$ cat src/rtl/dac_pkg.sv
// Shared types for the DAC bus arbiter: FSM states, DAC channel and code types, and the latched request record.
// Combinational-only package; no latency and no flow control of its own.
package dac_pkg;

    localparam int DAC_NUM_CHAN = 4;

    typedef logic [1:0] dac_chan_t;
    typedef logic [7:0] dac_code_t;

    typedef enum logic [2:0] {
        IDLE,
        SETUP,
        STROBE,
        HOLD,
        LDAC
    } dac_state_t;

    typedef struct packed {
        dac_chan_t chan;
        dac_code_t code;
        logic      ldac;
    } dac_req_t;

endpackage

$ cat src/rtl/rr_arbiter.sv
// Round-robin grant among N requesters: the first active request at or after the pointer wins, with wrap-around.
// Grant is combinational (zero latency); the pointer moves past the winner only when enable is high and a grant exists.
module rr_arbiter #(
    parameter  int N  = 4,
    localparam int IW = (N > 1) ? $clog2(N) : 1
) (
    input  logic          clk,
    input  logic          rst_n,
    input  logic [N-1:0]  req,
    input  logic          enable,
    output logic [N-1:0]  gnt,
    output logic [IW-1:0] gnt_idx
);

    logic [IW-1:0] ptr;
    logic          found;

    always_comb begin
        found   = 1'b0;
        gnt_idx = '0;
        for (int i = 0; i < N; i++) begin
            if (!found && req[(int'(ptr) + i) % N]) begin
                found   = 1'b1;
                gnt_idx = IW'((int'(ptr) + i) % N);
            end
        end
        gnt = found ? (N'(1) << gnt_idx) : '0;
    end

    always_ff @(posedge clk or negedge rst_n) begin
        if (!rst_n) begin
            ptr <= '0;
        end else if (enable && found) begin
            ptr <= (gnt_idx == IW'(N - 1)) ? '0 : gnt_idx + IW'(1);
        end
    end

endmodule

$ cat src/rtl/dac_bus_arbiter.sv
// Shares one quad 8-bit parallel DAC among N_REQ requesters; each grant becomes a 3*CLK_DIV write cycle (+CLK_DIV LDAC).
// req_ready strobes only in IDLE so requests wait while busy; DAC_SHADOW_EN adds a shadow port and skips redundant writes.
module dac_bus_arbiter
    import dac_pkg::*;
#(
    parameter int N_REQ   = 4,
    parameter int CLK_DIV = 4,
    parameter int CNT_W   = 8
) (
    input  logic                 clk,
    input  logic                 rst_n,
    input  logic                 dac_enable,
    input  logic [N_REQ-1:0]     req_valid,
    input  logic [2*N_REQ-1:0]   req_chan,
    input  logic [8*N_REQ-1:0]   req_data,
    input  logic [N_REQ-1:0]     req_ldac,
    output logic [N_REQ-1:0]     req_ready,
    output logic                 busy,
    output dac_code_t            db,
    output dac_chan_t            A,
    output logic                 cs_n,
    output logic                 wr_n,
    output logic                 ldac_n,
    output logic                 clr_n,
`ifdef DAC_SHADOW_EN
    output logic [8*DAC_NUM_CHAN-1:0] shadow,
`endif
    output logic                 pd_n
);

    localparam int IW = (N_REQ > 1) ? $clog2(N_REQ) : 1;

    dac_state_t       state;
    dac_state_t       nxt;
    logic [CNT_W-1:0] cnt;
    logic [N_REQ-1:0] gnt;
    logic [IW-1:0]    gidx;
    logic             in_idle;
    logic             phase_done;
    logic             skip;
    logic             accept;
    dac_req_t         sel;
    dac_req_t         lat;

    assign in_idle    = (state == IDLE);
    assign busy       = !in_idle;
    assign pd_n       = 1'b1;
    assign phase_done = (cnt == CNT_W'(CLK_DIV - 1));
    assign req_ready  = in_idle ? gnt : '0;

    rr_arbiter #(.N(N_REQ)) u_arb (
        .clk     (clk),
        .rst_n   (rst_n),
        .req     (req_valid),
        .enable  (in_idle),
        .gnt     (gnt),
        .gnt_idx (gidx)
    );

    always_comb begin
        sel.chan = req_chan[2*int'(gidx) +: 2];
        sel.code = req_data[8*int'(gidx) +: 8];
        sel.ldac = req_ldac[gidx];
    end

`ifdef DAC_SHADOW_EN
    // A write that would not change the DAC and needs no LDAC is acknowledged but never reaches the bus.
    assign skip = !sel.ldac && (shadow[8*int'(sel.chan) +: 8] == sel.code);
`else
    assign skip = 1'b0;
`endif

    assign accept = in_idle && (|gnt) && !skip;

    always_comb begin
        nxt = state;
        case (state)
            IDLE:    if (accept)     nxt = SETUP;
            SETUP:   if (phase_done) nxt = STROBE;
            STROBE:  if (phase_done) nxt = HOLD;
            HOLD:    if (phase_done) nxt = lat.ldac ? LDAC : IDLE;
            LDAC:    if (phase_done) nxt = IDLE;
            default: nxt = IDLE;
        endcase
    end

    always_ff @(posedge clk or negedge rst_n) begin
        if (!rst_n) begin
            state <= IDLE;
            cnt   <= '0;
            lat   <= '0;
        end else begin
            state <= nxt;
            cnt   <= (nxt != state || in_idle) ? '0 : cnt + CNT_W'(1);
            if (accept) begin
                lat <= sel;
            end
        end
    end

    // Strobes are decoded from the next state so the pins change on the same edge as the state register.
    always_ff @(posedge clk or negedge rst_n) begin
        if (!rst_n) begin
            db     <= '0;
            A      <= '0;
            cs_n   <= 1'b1;
            wr_n   <= 1'b1;
            ldac_n <= 1'b1;
            clr_n  <= 1'b0;
        end else begin
            clr_n  <= dac_enable;
            cs_n   <= !(nxt == SETUP || nxt == STROBE || nxt == HOLD);
            wr_n   <= (nxt != STROBE);
            ldac_n <= (nxt != LDAC);
            if (accept) begin
                A  <= sel.chan;
                db <= sel.code;
            end
        end
    end

`ifdef DAC_SHADOW_EN
    always_ff @(posedge clk or negedge rst_n) begin
        if (!rst_n) begin
            shadow <= '0;
        end else if (state == HOLD) begin
            shadow[8*int'(lat.chan) +: 8] <= lat.code;
        end
    end
`endif

endmodule

$ cat config.mk
export PLATFORM = ihp-sg13g2
export DESIGN_NAME = dac_bus_arbiter
export DESIGN_NICKNAME = d
export VERILOG_FILES = /design/src/rtl/dac_pkg.sv /design/src/rtl/rr_arbiter.sv /design/src/rtl/dac_bus_arbiter.sv
export SDC_FILE = /design/constraint.sdc
export NUM_CORES = 1
export LEC_CHECK = 0
export BUFFER_PORTS_ARGS = -buffer_cell sg13g2_buf_2
export CAP_MARGIN = 20
export CELL_PAD_IN_SITES_DETAIL_PLACEMENT = 1
export CELL_PAD_IN_SITES_GLOBAL_PLACEMENT = 1
export CORE_MARGIN = 20
export CORE_UTILIZATION = 39
export CTS_BUF_LIST = sg13g2_buf_8
export DETAILED_ROUTE_END_ITERATION = 7
export PLACE_DENSITY = 0.89
export SYNTH_ARGS = -nofsm -noshare
export SYNTH_HDL_FRONTEND = slang
export SYNTH_SLANG_ARGS = --single-unit
$ cat constraint.sdc
create_clock -name clk -period 1.57 [get_ports clk]
set_clock_uncertainty 0.2 [all_clocks]
set_input_delay 0.314 -clock clk [delete_from_list [all_inputs] [get_ports clk]]
set_output_delay 0.314 -clock clk [all_outputs]
set_load 0.005 [all_outputs]
# Word level (Yosys, flattened, before mapping)
# Cells that the tools add are included.
# word_totals
ff_bits	28
latch_bits	0
ram_bits	0
rom_bits	0
input_bits	51
out_inout_bits	20
elab_cells	88
mem_count	0
# classes
add_sub_neg	5
n_mul	0
div_mod_pow	0
magnitude_cmp	5
n_eq_ne	12
shifts	3
mux	32
bitwise_logic	3
reduce_logical	18
# ops
cell	count
$shiftx A32 B6 Y8	1
$mux W3	6
$pmux W3 S5	1
$eq A3 B2 Y1 const B	4
$lt A3 B4 Y1 const B	3
$mux W1	12
$bmux W1 S2	5
$mux W2	5
$add A8 B1 Y8 const B	1
$eq A8 B2 Y1 const B	1
$mux W4	2
$mux W8	1
$shiftx A8 B4 Y2	1
$eq A3 B1 Y1 const B	2
$lt A2 B3 Y1 const B	2
$reduce_or A2 Y1	3
$logic_and A1 B1 Y1	5
$logic_not A1 Y1	5
$add A2 B1 Y2 const B	2
$add A2 B2 Y2 const B	2
$reduce_or A4 Y1	1
$shl A1 B2 Y4 const A	1
$and A1 B1 Y1 const A	3
$eq A3 B3 Y1 const B	1
6 further kinds	8

# Depth between registers and ports, before layout
# Gate-level depths: netlist of the first run.
# depth
depth_word	24
mapped_depth	7
ltp_nobuf	5

# Modules after synthesis
# Synthesis of the first run repeated with hierarchy kept, for this count alone.
# hier_totals
hier_cells	140
hier_area_um2	2928.4
# by_module_without_submodules
mod	n_inst	cells_each	area_each_um2	seq_area_each_um2
dac_bus_arbiter	1	109	2554.7	1273.7
rr_arbiter	1	31	373.7	98.0

# Least setup slack after synthesis of the first run
# No wires, ideal clock.
# synth_path
kind	in2out
start	in req_valid[0]
end	out req_ready[0]
t_arrival_ps	945
t_required_ps	1056
setup_slack_ps	111
path_stages	5
path_buffers	1
cell_sequence	nor4_1 > nand2b_1 > nor2_1 > buf_2 > and2_1
# synth_via
elab_chain_cells	15
elab_cells_between_ends	28
classes_between	shift: 1; mux: 21; reduce/logical: 6
# synth_rtl
item	line	source
from (decl)	dac_bus_arbiter.sv:13	input logic [N_REQ-1:0] req_valid,
$bmux W1 S2	rr_arbiter.sv:22	if (!found && req[(int'(ptr) + i) % N]) begin
$mux W1 (implied by the code)	rr_arbiter.sv:22	
$mux W1	rr_arbiter.sv:22	
$logic_not A1 Y1	rr_arbiter.sv:22	
$logic_and A1 B1 Y1	rr_arbiter.sv:22	
$mux W1	rr_arbiter.sv:22	
$logic_not A1 Y1	rr_arbiter.sv:22	
$logic_and A1 B1 Y1	rr_arbiter.sv:22	
$mux W1	rr_arbiter.sv:22	
$logic_not A1 Y1	rr_arbiter.sv:22	
$logic_and A1 B1 Y1	rr_arbiter.sv:22	
$mux W2	rr_arbiter.sv:22	
$shl A1 B2 Y4	rr_arbiter.sv:27	gnt = found ? (N'(1) << gnt_idx) : '0;
$mux W4 (*)	rr_arbiter.sv:27	
$mux W4 (*)	dac_bus_arbiter.sv:49	assign req_ready = in_idle ? gnt : '0;
to (decl)	dac_bus_arbiter.sv:17	output logic [N_REQ-1:0] req_ready,
# Every way passes the cells marked *; elsewhere a longest branch is shown, timed or not. The select of a mux whose other input is x is not followed.

# Final worst setup path of the first run
# layout_path
start	reg u_arb.ptr[1]
end	out req_ready[2]
# layout_via
elab_chain_cells	15
elab_cells_between_ends	31
classes_between	add/sub: 3; shift: 1; mux: 21; reduce/logical: 6
# layout_rtl
item	line	source
from (decl)	rr_arbiter.sv:15	logic [IW-1:0] ptr;
from (signal assigned)	rr_arbiter.sv:34	ptr <= (gnt_idx == IW'(N - 1)) ? '0 : gnt_idx + IW'(1);
$add A2 B1 Y2 / $bmux W1 S2 (equally long branches)	rr_arbiter.sv:22, rr_arbiter.sv:24	
$bmux W1 S2 / $mux W1 (equally long branches)	rr_arbiter.sv:22	
$mux W1 (implied by the code)	rr_arbiter.sv:22	
$mux W1 (implied by the code) / $logic_not A1 Y1 (equally long branches)	rr_arbiter.sv:22	
$logic_and A1 B1 Y1	rr_arbiter.sv:22	
$mux W1	rr_arbiter.sv:22	
$logic_not A1 Y1	rr_arbiter.sv:22	
$logic_and A1 B1 Y1	rr_arbiter.sv:22	
$mux W1	rr_arbiter.sv:22	
$logic_not A1 Y1	rr_arbiter.sv:22	
$logic_and A1 B1 Y1	rr_arbiter.sv:22	
$mux W2	rr_arbiter.sv:22	
$shl A1 B2 Y4	rr_arbiter.sv:27	
$mux W4 (*)	rr_arbiter.sv:27	
$mux W4 (*)	dac_bus_arbiter.sv:49	
# Marks and branches as above.

==> out/qor.yml, run 1 <==
global_route:
  grt_usage: 0.0666
  antenna_found_initial: 0
  grt_max_degree: 9
  use_metal2: 0.170
  grt_pass1_wl_um: 11900
  grt.metal4_usage: 0
  grt_pass1_vias: 1780
  top_usage_layer: "Metal2"
  grt_use_metal3: 0.104
  grt-ovfl-total: 0
clock_tree:
  clock_path_buffers: 2
  cts.sink_count: 28
  clk_latency_ns: 0.14
  root_buffer: "buf_8"
  htreeDepth: 2
  cts_tree: "done"
  cts_buffers: 5
  clk_pin_slew_worst_paths_ns: 0.03
floorplan:
  initial_utilization: 0.415
  num_rows: 22
  dieWidth_um: 128
  fp.coreArea_sq_mm: 0.00726
  nWellTaps: 0
  dieArea_sq_mm: 0.0164
  die_h_um: 128
  io_pins: 71
placement:
  place_area_sq_mm: 0.00373
  numPortBuffers: 69
  dp.cells: 271
  hpwlAfterDp_um: 6460
  gp_routability_congestion: 0.596
yosys:
  synth_cell_types: 27
  synth_top_area_frac: 0.455
  synth-xor-area-share: 0.0433
  synth_area_sq_mm: 0.00301
  yosys.area_share.simple: 0.187
  yosysTopAreaCell: "dfrbpq_1"
  synth-compound-area-share: 0.135
  synthCells: 190
  syn_area_per_cell_sq_um: 15.9
  synth_comb_area_leader: "simple AND/OR/NAND/NOR gates"
  ys_warn_count: 1
  muxShareOfSynthArea: 0.0722
  ys_seq_area_frac: 0.455
  ys_top_cells_by_area: "dfrbpq_1 (46%), a221oi_1 (12%), mux2_1 (7.2%)"
  synth_seq_cells: 28
  syn_nets: 241
final_layout:
  final_cell_mix: "buf_2 (77), inv_1 (38), dfrbpq_1 (26)"
  drive_gt1_frac: 0.325
  final_area_sq_mm: 0.00392
  nNetsFinal: 336
  multi_input_area_sq_mm: 0.00133
  mostFrequentLayoutCell: "buf_2"
  seqCellArea_sq_mm: 0.00138
  fin_cells: 283
  n_antenna_cell: 0
  fill_cells: 536
  area_delta_synth_final_pct: 30.0
sta:
  slew_viol_final: 0
  post-route-period-util: 1.01
  hold_viol: 0
  drv_fanout: 0
  setup_viol: 4
  setup_tns_ns: -0.0285
  post-route-min-period_ns: 1.58
  rsz0062_at_grt: "true"
  fmax_mhz: 633
  max_slew_margin: 0.870
  tightest_slew_ns: 0.327
  fin_ws_ns: -0.0109
critical_path:
  crit_path_end_kind: "output pin"
  worstPathRequired_ns: 1.06
  worstSetupPathType: "reg -> out"
  critPathArrivalTime_ns: 1.07
  critPathMaxStageDelay_ns: 0.21
  path_max_fanout: 7
  path_cells: "nor2b_2, o21ai_1, nand3_1, buf_2, buf_4, nor2b_1, buf_2"
  cp_slowest_cell: "dfrbpq_2"
  crit_top_cell: "buf_2"
  ff2ff_setup_slack_ns: 0.06
  cp-start-kind: "register"
drt:
  vias_per_cell: 5.75
  initialDrtViolationCount: 99
  wl_um: 7810
  drt_pass1_iterations: 4
  antenna_left: 0
  vias: 1627
  routedWlPerCell_um: 27.6
  drc_errors: 0
status:
  status: "finished, violations left"
  violations: "negative setup slack"
power:
  p_per_area_mw_per_mm2: 708
  leakage_nw: 198
  vdd_ir_drop_max_mv: 5.44
run:
  maxCapViolations: 0
min_path:
  hp-class: "in -> reg"
[through the flow]
stage	power [mW]	utilization	hold slack, ns	setup WS (ns)
detailed placement	2.33	0.513	0.0995	-0.0560
floorplan	1.97	-	0.0786	0.111
global route	2.92	0.539	0.0491	-0.0778
global placement	2.28	0.513	0.0900	0.0376
finish	2.78	0.539	0.0579	-0.0109
CTS	2.75	0.534	0.0532	0.00287
[logic make-up (layout without fill, tap and decap cells)]
group	Yosys count	count (layout)
DFF	28	28
and+or+nand+nor	61	61
buffers and inverters	49	142
other	1	1
muxes	12	12
xor gates and xnor gates	9	9
AOI/OAI and AO/OA	30	30
[timing repair]
| item | in CTS | in global routing |
|---|---|---|
| pin swaps | 4 | 2 |
| hold buffers | 0 | 0 |
| gates cloned | 0 | 0 |
| resized for setup | 3 | 5 |
| endpoints found under the setup margin | 4 | 16 |
| setup buffers | 4 | 3 |
[state kept, by name, indices dropped and copies added (netlist names)]
register,flops
clr_n,1
A,2
ldac_n,1
wr_n,1
cs_n,1
state,3
u_arb.ptr,2
db,8
lat,1
cnt,8
[cell usage after synthesis, drive strengths merged]
| master | instances |
|---|---|
| a21o | 1 |
| a21oi | 1 |
| a221oi | 24 |
| and2 | 15 |
| and3 | 1 |
| and4 | 2 |
| buf | 11 |
| dfrbpq | 28 |
| inv | 38 |
| mux2 | 12 |
| nand2 | 3 |
| nand2b | 2 |
| nand3 | 7 |
| nand3b | 4 |
| nand4 | 3 |
| nor2 | 16 |
| nor2b | 2 |
| nor3 | 4 |
| nor4 | 2 |
| o21ai | 4 |
| tiehi | 1 |
| xnor2 | 3 |
| xor2 | 6 |
[cell type report]
| cell class | count | area share |
|---|---|---|
| Sequential cell | 28 | 0.351 |
| Timing Repair Buffer | 99 | 0.225 |
| Clock buffer | 5 | 0.0301 |
| Tie cell | 1 | 0.00185 |
| Inverter | 38 | 0.0528 |
| Multi-Input combinational cell | 112 | 0.340 |
[worst paths after layout]
check / endpoint / depth (start not counted) / start
worst max-delay path: req_ready[2] / 7 / u_arb.ptr[1]
min in group asynchronous: state[2] / 1 / rst_n
worst max register to register: A[0] / 8 / u_arb.ptr[1]
max in group asynchronous: u_arb.ptr[0] / 2 / rst_n
worst min-delay path: clr_n / 1 / dac_enable
worst min register to register: A[0] / 2 / A[0]
[critical path: cells and delay by family (launching register included)]
kind                   cells  cell delay, ns
AOI/OAI and AO/OA          1            0.15
buffers and inverters      3            0.28
and+or+nand+nor            3            0.29
DFF                        1            0.21
[routing by layer]
metal	routed length (um)	part of all wire
Metal3	3430	0.44
Metal5	0	0
Metal4	80	0.010
Metal2	4300	0.55
[where the power goes]
part	switching [mW]	internal (mW)	total, mW
Combinational	0.450	0.485	0.934
Sequential	0.132	1.31	1.44
Clock	0.164	0.235	0.400
Total	0.746	2.03	2.78
Note: power is estimated with default switching activity, not from simulation.
==> run 2: changes to the inputs <==
--- a/config.mk
+++ b/config.mk
@@ -5,15 +5,16 @@
 export SDC_FILE = /design/constraint.sdc
 export NUM_CORES = 1
 export LEC_CHECK = 0
+export ABC_AREA = 1
 export BUFFER_PORTS_ARGS = -buffer_cell sg13g2_buf_2
 export CAP_MARGIN = 20
 export CELL_PAD_IN_SITES_DETAIL_PLACEMENT = 1
 export CELL_PAD_IN_SITES_GLOBAL_PLACEMENT = 1
 export CORE_MARGIN = 20
-export CORE_UTILIZATION = 39
+export CORE_UTILIZATION = 40
 export CTS_BUF_LIST = sg13g2_buf_8
 export DETAILED_ROUTE_END_ITERATION = 7
-export PLACE_DENSITY = 0.89
+export PLACE_DENSITY = 0.9
 export SYNTH_ARGS = -nofsm -noshare
 export SYNTH_HDL_FRONTEND = slang
 export SYNTH_SLANG_ARGS = --single-unit
==> out/qor.yml, run 2 <==
yosys:
  ys_top_cells_by_area: "dfrbpq_1 (39%), nand3_1 (13%), nor2_1 (8.3%)"  # was dfrbpq_1 (46%), a221oi_1 (12%), mux2_1 (7.2%)
  synthCells: 267  # was 190
  synth_area_sq_mm: 0.00349  # was 0.00301 sq mm
  synth_top_area_frac: 0.393  # was 0.455
  ys_seq_area_frac: 0.393  # was 0.455
  yosys-top-cells-count: "nand3_1 (50), nor2_1 (40), nand2_1 (30)"  # was inv_1 (38), dfrbpq_1 (28), a221oi_1 (24)
  syn_nets: 318  # was 241
  yosysTopAreaCell: "dfrbpq_1"  # unchanged
  ys_warn_count: 1  # unchanged
  synth_ff_type: "dfrbpq_1"  # unchanged
  syn_area_per_cell_sq_um: 13.1  # was 15.9 sq um
  synth_cell_types: 24  # was 27
  synth_seq_cells: 28  # unchanged
  yosysMostFrequentCell: "nand3_1"  # was inv_1
clock_tree:
  clk_pin_slew_worst_paths_ns: 0.03  # about the same
  cts_buffers: 5  # unchanged
  cts.sink_count: 28  # unchanged
  clock_path_buffers: 2  # unchanged
  htreeDepth: 2  # unchanged
  cts_tree: "done"  # unchanged
  root_buffer: "buf_8"  # unchanged
  clk_latency_ns: 0.15  # was 0.14 ns
min_path:
  hp-start: "dac_enable"  # unchanged
  hp-class: "in -> reg"  # unchanged
sta:
  post-route-min-period_ns: 1.88  # was 1.58 ns
  hold_viol: 0  # unchanged
  tightest_slew_ns: 0.243  # was 0.327 ns
  slew_viol_final: 0  # unchanged
  fmax_mhz: 532  # was 633 MHz
  setup_viol: 17  # was 4
  max_slew_margin: 0.903  # was 0.870
  whs_ns: 0.0543  # was 0.0579 ns
  fin_ws_ns: -0.310  # was -0.0109 ns
  drv_fanout: 0  # unchanged
  post-route-period-util: 1.20  # was 1.01
  rsz0062_at_grt: "true"  # unchanged
final_layout:
  final_area_sq_mm: 0.00485  # was 0.00392 sq mm
  top_regs: "cnt x8, db x8, state x3"  # unchanged
  final_cell_mix: "buf_2 (83), nand3_1 (50), buf_1 (36)"  # was buf_2 (77), inv_1 (38), dfrbpq_1 (26)
  nNetsFinal: 444  # was 336
  multi_input_area_sq_mm: 0.00189  # was 0.00133 sq mm
  fill_cells: 607  # was 536
  drive_gt1_frac: 0.386  # was 0.325
  seqCellArea_sq_mm: 0.00137  # was 0.00138 sq mm
  n_antenna_cell: 0  # unchanged
  fin_cells: 391  # was 283
  area_delta_synth_final_pct: 38.9  # was 30.0%
  mostFrequentLayoutCell: "buf_2"  # unchanged
drt:
  drc_errors: 0  # unchanged
  routed-wl-metal3_um: 4740  # was 3430 um
  vias_per_cell: 5.81  # was 5.75
  vias: 2273  # was 1,627
  wl_metal4_um: 245  # was 80 um
  routedWlPerCell_um: 28.9  # was 27.6 um
  antenna_left: 0  # unchanged
  drt_pass1_iterations: 4  # unchanged
  initialDrtViolationCount: 109  # was 99
  wl_um: 11300  # was 7810 um
  wl_metal2_um: 6310  # was 4300 um
  routed.top_layer: "Metal4"  # unchanged
floorplan:
  fp.coreArea_sq_mm: 0.00810  # was 0.00726 sq mm
  io_pins: 71  # unchanged
  dieArea_sq_mm: 0.0178  # was 0.0164 sq mm
  num_rows: 23  # was 22
  initial_utilization: 0.431  # was 0.415
  nWellTaps: 0  # unchanged
  die_h_um: 133  # was 128 um
  dieWidth_um: 133  # was 128 um
critical_path:
  r2r_end: "A[1]"  # was A[0]
  reg2reg_depth: 13  # was 8
  r2r-start: "u_arb.ptr[0]"  # was u_arb.ptr[1]
  ff2ff_setup_slack_ns: -0.25  # was 0.06 ns
  cp-start-kind: "register"  # unchanged
  critPathArrivalTime_ns: 1.37  # was 1.07 ns
  path_max_fanout: 5  # was 7
  crit_path_end_kind: "output pin"  # unchanged
  worstPathRequired_ns: 1.06  # about the same
  worstSetupPathType: "reg -> out"  # unchanged
  crit_end: "req_ready[3]"  # was req_ready[2]
  startpoint: "u_arb.ptr[0]"  # was u_arb.ptr[1]
global_route:
  grt_max_degree: 9  # unchanged
  antenna_found_initial: 0  # unchanged
  grt_pass1_vias: 2276  # was 1,780
  grt_pass1_wl_um: 15400  # was 11,900 um
  grt-ovfl-total: 0  # unchanged
  grt_usage: 0.0775  # was 0.0666
placement:
  post-place-ws_ns: -0.260  # was -0.0560 ns
  place_area_sq_mm: 0.00427  # was 0.00373 sq mm
  numPortBuffers: 69  # unchanged
  dp.cells: 369  # was 271
  gp_routability_congestion: 0.575  # was 0.596
  hpwlAfterDp_um: 7980  # was 6460 um
run:
  maxCapViolations: 0  # unchanged
status:
  status: "finished, violations left"  # unchanged
  violations: "negative setup slack"  # unchanged
==> run 2: changes by cell type after synthesis, sizes merged, moves of 15 or more <==
| cell | delta |
|---|---|
| nand3 | +43 |
| nand2 | +35 |
| nor2 | +27 |
| nor2b | +25 |
| a221oi | -24 |
| and2 | -15 |
==> run 2: layer usage <==
metal	GRT usage	vias to the layer above
Metal1	-	1127
Metal2	0.197	1096
Metal3	0.121	50
Metal4	0.00134	0
Metal5	0	-
==> run 2: area by class of cell <==
cell class,instances,share of cell area
inverters,26,0.0322
multi-input cells,201,0.391
repair buffers,130,0.268
tie cells,1,0.00150
flip-flops and latches,28,0.283
clock buffers,5,0.0243
==> run 2: cell families (layout without fill, tap and decap cells) <==
family / Yosys count / count (layout) / share of synthesized area
DFF: 28 / 28 / 0.393
xor gates and xnor gates: 3 / 3 / 0.0125
AOI/OAI and AO/OA: 17 / 17 / 0.0458
and+or+nand+nor: 181 / 181 / 0.448
other: 1 / 1 / 0.00208
buffers and inverters: 37 / 161 / 0.0988
==> run 2: timing repair <==
item                       in CTS  in global routing
gates cloned                    0                  0
gates resized for setup        22                 41
hold buffers                    0                  0
setup buffers                   9                 14
pin swaps                       2                 31
setup endpoints to repair      26                 27
==> run 2: worst min path at each step <==
stage          endpoint  slack [ns]  cells past startpoint
6_report          clr_n        0.05                      1
5_1_grt           clr_n        0.04                      1
4_1_cts           clr_n        0.05                      1
3_5_place_dp      db[1]         0.1                      2
3_3_place_gp     cnt[0]        0.09                      1
2_1_floorplan    cnt[0]        0.06                      1
==> run 2: metrics by stage <==
stage,setup TNS (ns),utilization
6_report,-3.90,0.599
5_1_grt,-6.05,0.599
4_1_cts,-1.92,0.562
3_5_place_dp,-3.90,0.528
3_3_place_gp,-1.99,0.528
2_1_floorplan,0,-
==> run 2: critical path, stage by stage (launching register included) <==
cell      delay, ns
dfrbpq_2       0.25
buf_2          0.11
xor2_1         0.15
nor2_2         0.06
nor2_2         0.10
nand3_1        0.15
nand3_1        0.08
buf_2          0.11
nand2_2        0.07
nor2_2         0.05
buf_2          0.08
Power of run 2 is not shown: default switching activity piles up to over one toggle a cycle in this logic, so the estimate is an artifact.
==> run 3: changes to the inputs <==
--- a/config.mk
+++ b/config.mk
@@ -7,14 +7,15 @@
 export LEC_CHECK = 0
 export ABC_AREA = 1
 export BUFFER_PORTS_ARGS = -buffer_cell sg13g2_buf_2
-export CAP_MARGIN = 20
+export CAP_MARGIN = 0
 export CELL_PAD_IN_SITES_DETAIL_PLACEMENT = 1
 export CELL_PAD_IN_SITES_GLOBAL_PLACEMENT = 1
-export CORE_MARGIN = 20
-export CORE_UTILIZATION = 40
+export CORE_MARGIN = 22
+export CORE_UTILIZATION = 39
 export CTS_BUF_LIST = sg13g2_buf_8
 export DETAILED_ROUTE_END_ITERATION = 7
-export PLACE_DENSITY = 0.9
+export PLACE_DENSITY = 0.88
 export SYNTH_ARGS = -nofsm -noshare
 export SYNTH_HDL_FRONTEND = slang
+export SYNTH_HIERARCHICAL = 1
 export SYNTH_SLANG_ARGS = --single-unit
==> out/qor.yml, run 3 <==
clock_tree:
  root_buffer: "buf_8"  # unchanged
  clk_pin_slew_worst_paths_ns: 0.03  # about the same
  htreeDepth: 2  # unchanged
  clk_latency_ns: 0.14  # was 0.15 ns
  clock_path_buffers: 2  # unchanged
  cts_tree: "done"  # unchanged
  cts.sink_count: 28  # unchanged
  cts_buffers: 5  # unchanged
sta:
  setup_viol: 26  # was 17
  tightest_slew_ns: 0.211  # was 0.243 ns
  post-route-min-period_ns: 1.91  # was 1.88 ns
  fmax_mhz: 525  # was 532 MHz
  drv_fanout: 0  # unchanged
  fin_ws_ns: -0.336  # was -0.310 ns
  rsz0062_at_grt: "true"  # unchanged
  hold_viol: 0  # unchanged
  max_slew_margin: 0.916  # was 0.903
  post-route-period-util: 1.21  # was 1.20
  slew_viol_final: 0  # unchanged
min_path:
  hold_path_depth: 1  # unchanged
  hp-class: "in -> reg"  # unchanged
  holdPathEnd: "clr_n"  # unchanged
  hp-start: "dac_enable"  # unchanged
critical_path:
  path_max_fanout: 8  # was 5
  r2r-start: "u_arb/ptr[0]"  # was u_arb.ptr[0]
  worstPathRequired_ns: 1.38  # was 1.06 ns
  reg2reg_depth: 19  # was 13
  worstSetupPathType: "reg -> reg"  # was reg -> out
  crit_path_end_kind: "register"  # was output pin
  critPathArrivalTime_ns: 1.72  # was 1.37 ns
  r2r_end: "cnt[6]"  # was A[1]
  ff2ff_setup_slack_ns: -0.34  # was -0.25 ns
  cp-start-kind: "register"  # unchanged
  startpoint: "u_arb/ptr[0]"  # was u_arb.ptr[0]
yosys:
  synth_cell_types: 26  # was 24
  yosysTopAreaCell: "dfrbpq_1"  # unchanged
  synth_comb_area_leader: "simple AND/OR/NAND/NOR gates"  # unchanged
  synth-xor-area-share: 0.0336  # was 0.0125
  ys_warn_count: 4  # was 1
  synth-compound-area-share: 0.144  # was 0.0458
  syn_area_per_cell_sq_um: 13.2  # was 13.1 sq um
  yosysMostFrequentCell: "nand2_1"  # was nand3_1
  muxShareOfSynthArea: 0.0525  # was 0
  synth_ff_type: "dfrbpq_1"  # unchanged
  ys_top_cells_by_area: "dfrbpq_1 (40%), o21ai_1 (9.4%), nand2_1 (8.4%)"  # was dfrbpq_1 (39%), nand3_1 (13%), nor2_1 (8.3%)
  yosys-top-cells-count: "nand2_1 (40), o21ai_1 (36), inv_1 (34)"  # was nand3_1 (50), nor2_1 (40), nand2_1 (30)
  synth_top_area_frac: 0.397  # was 0.393
  syn_nets: 313  # was 318
  synth_seq_cells: 28  # unchanged
  synthCells: 262  # was 267
  yosys.area_share.simple: 0.273  # was 0.448
  synth_area_sq_mm: 0.00346  # was 0.00349 sq mm
  ys_seq_area_frac: 0.397  # was 0.393
global_route:
  grt_pass1_wl_um: 14300  # was 15,400 um
  antenna_found_initial: 0  # unchanged
  grt-ovfl-total: 0  # unchanged
  use_metal2: 0.171  # was 0.197
  grt_use_metal3: 0.0988  # was 0.121
  grt_usage: 0.0652  # was 0.0775
  top_usage_layer: "Metal2"  # unchanged
  grt_pass1_vias: 2173  # was 2,276
  grt_max_degree: 9  # unchanged
  grt.metal4_usage: 0  # was 0.00134
status:
  violations: "negative setup slack"  # unchanged
  status: "finished, violations left"  # unchanged
drt:
  antenna_left: 0  # unchanged
  routed-wl-metal3_um: 3860  # was 4740 um
  vias_per_cell: 5.29  # was 5.81
  initialDrtViolationCount: 58  # was 109
  wl_metal2_um: 5240  # was 6310 um
  vias: 1959  # was 2,273
  drt_pass1_iterations: 4  # unchanged
  drc_errors: 0  # unchanged
  wl_um: 9150  # was 11,300 um
  routedWlPerCell_um: 24.7  # was 28.9 um
  wl_metal4_um: 53  # was 245 um
floorplan:
  fp.coreArea_sq_mm: 0.00849  # was 0.00810 sq mm
  io_pins: 71  # unchanged
  nWellTaps: 0  # unchanged
  die_h_um: 138  # was 133 um
  initial_utilization: 0.407  # was 0.431
  num_rows: 24  # was 23
  dieWidth_um: 138  # was 133 um
  dieArea_sq_mm: 0.0191  # was 0.0178 sq mm
placement:
  hpwlAfterDp_um: 7530  # was 7980 um
  place_area_sq_mm: 0.00439  # was 0.00427 sq mm
  numPortBuffers: 69  # unchanged
  gp_routability_congestion: 0.593  # was 0.575
final_layout:
  nNetsFinal: 420  # was 444
  fill_cells: 630  # was 607
  top_regs: "cnt x8, db x8, state x3"  # unchanged
  area_delta_synth_final_pct: 38.3  # was 38.9%
  n_antenna_cell: 0  # unchanged
  drive_gt1_frac: 0.405  # was 0.386
  final_area_sq_mm: 0.00478  # was 0.00485 sq mm
  mostFrequentLayoutCell: "buf_2"  # unchanged
  final_cell_mix: "buf_2 (73), o21ai_1 (36), inv_1 (29)"  # was buf_2 (83), nand3_1 (50), buf_1 (36)
run:
  maxCapViolations: 0  # unchanged
[run 3: changes by cell type in the layout (fill, tap and decap cells not counted), sizes merged, moves of 12 or more]
cell and delta:
buf -20, o21ai +29, inv +14, nor2b -12
nand3 -40
[run 3: timing repair]
action | 4_1_cts | 5_1_grt
endpoints found under the setup margin | 26 | 27
setup buffers | 7 | 6
hold buffers | 0 | 0
gates resized for setup | 26 | 13
pin swaps | 19 | 18
[run 3: worst max path at each step]
stage	slack, ns	end
after global placement	-0.37	db[5]
after CTS	-0.31	cnt[6]
after detailed placement	-0.42	A[1]
after global routing	-0.49	cnt[6]
after floorplan	-0.16	cnt[0]
final	-0.34	cnt[6]
[run 3: final cells by class]
class                           count  area (sq um)  area share
Multi-Input combinational cell    186          1860       0.390
Timing Repair Buffer              110          1140       0.239
Clock buffer                        5           118      0.0247
Inverter                           37           258      0.0539
Clock inverter                      3          16.3     0.00342
Sequential cell                    28          1380       0.288
Tie cell                            1          7.26     0.00152
[run 3: stage by stage]
step                      utilization  hold slack [ns]  setup TNS [ns]  cells  setup slack (ns)
after global routing            0.563           0.0484          -10.73    370            -0.485
after floorplan                     -           0.0797           -2.02    262            -0.158
after global placement          0.517            0.109           -7.15    355            -0.371
after CTS                       0.555           0.0540           -6.80    369            -0.311
after detailed placement        0.517            0.110           -8.93    355            -0.424
final                           0.563           0.0588           -7.22    370            -0.336
[run 3: critical path: stages (launching register included)]
cell	delay, ns
dfrbpq_2	0.21
buf_8	0.10
inv_8	0.04
nand2_2	0.05
nand2_2	0.05
nand2_2	0.07
nor2_2	0.08
nand2_2	0.07
nor2b_2	0.10
nor2b_2	0.10
nor2_1	0.07
inv_2	0.04
nand2_2	0.06
nor2_2	0.06
nor2_2	0.06
a21oi_2	0.09
nand2_2	0.06
nor2_2	0.06
nand2_2	0.12
nor2b_1	0.09
[run 3: routing by layer]
metal   share of wire  vias to the layer above
Metal5              0                        -
Metal4         0.0058                        0
Metal3           0.42                       14
Metal2           0.57                      879
Metal1              -                     1066
[run 3: kinds of logic (layout without fill, tap and decap cells)]
| family | Yosys count | in the layout |
|---|---|---|
| compound gates | 54 | 54 |
| other cells | 1 | 1 |
| simple gates | 114 | 114 |
| mux | 10 | 10 |
| flops | 28 | 28 |
| xor+xnor | 8 | 8 |
| buf+inv | 47 | 155 |
Power of run 3 is left out for the same reason.
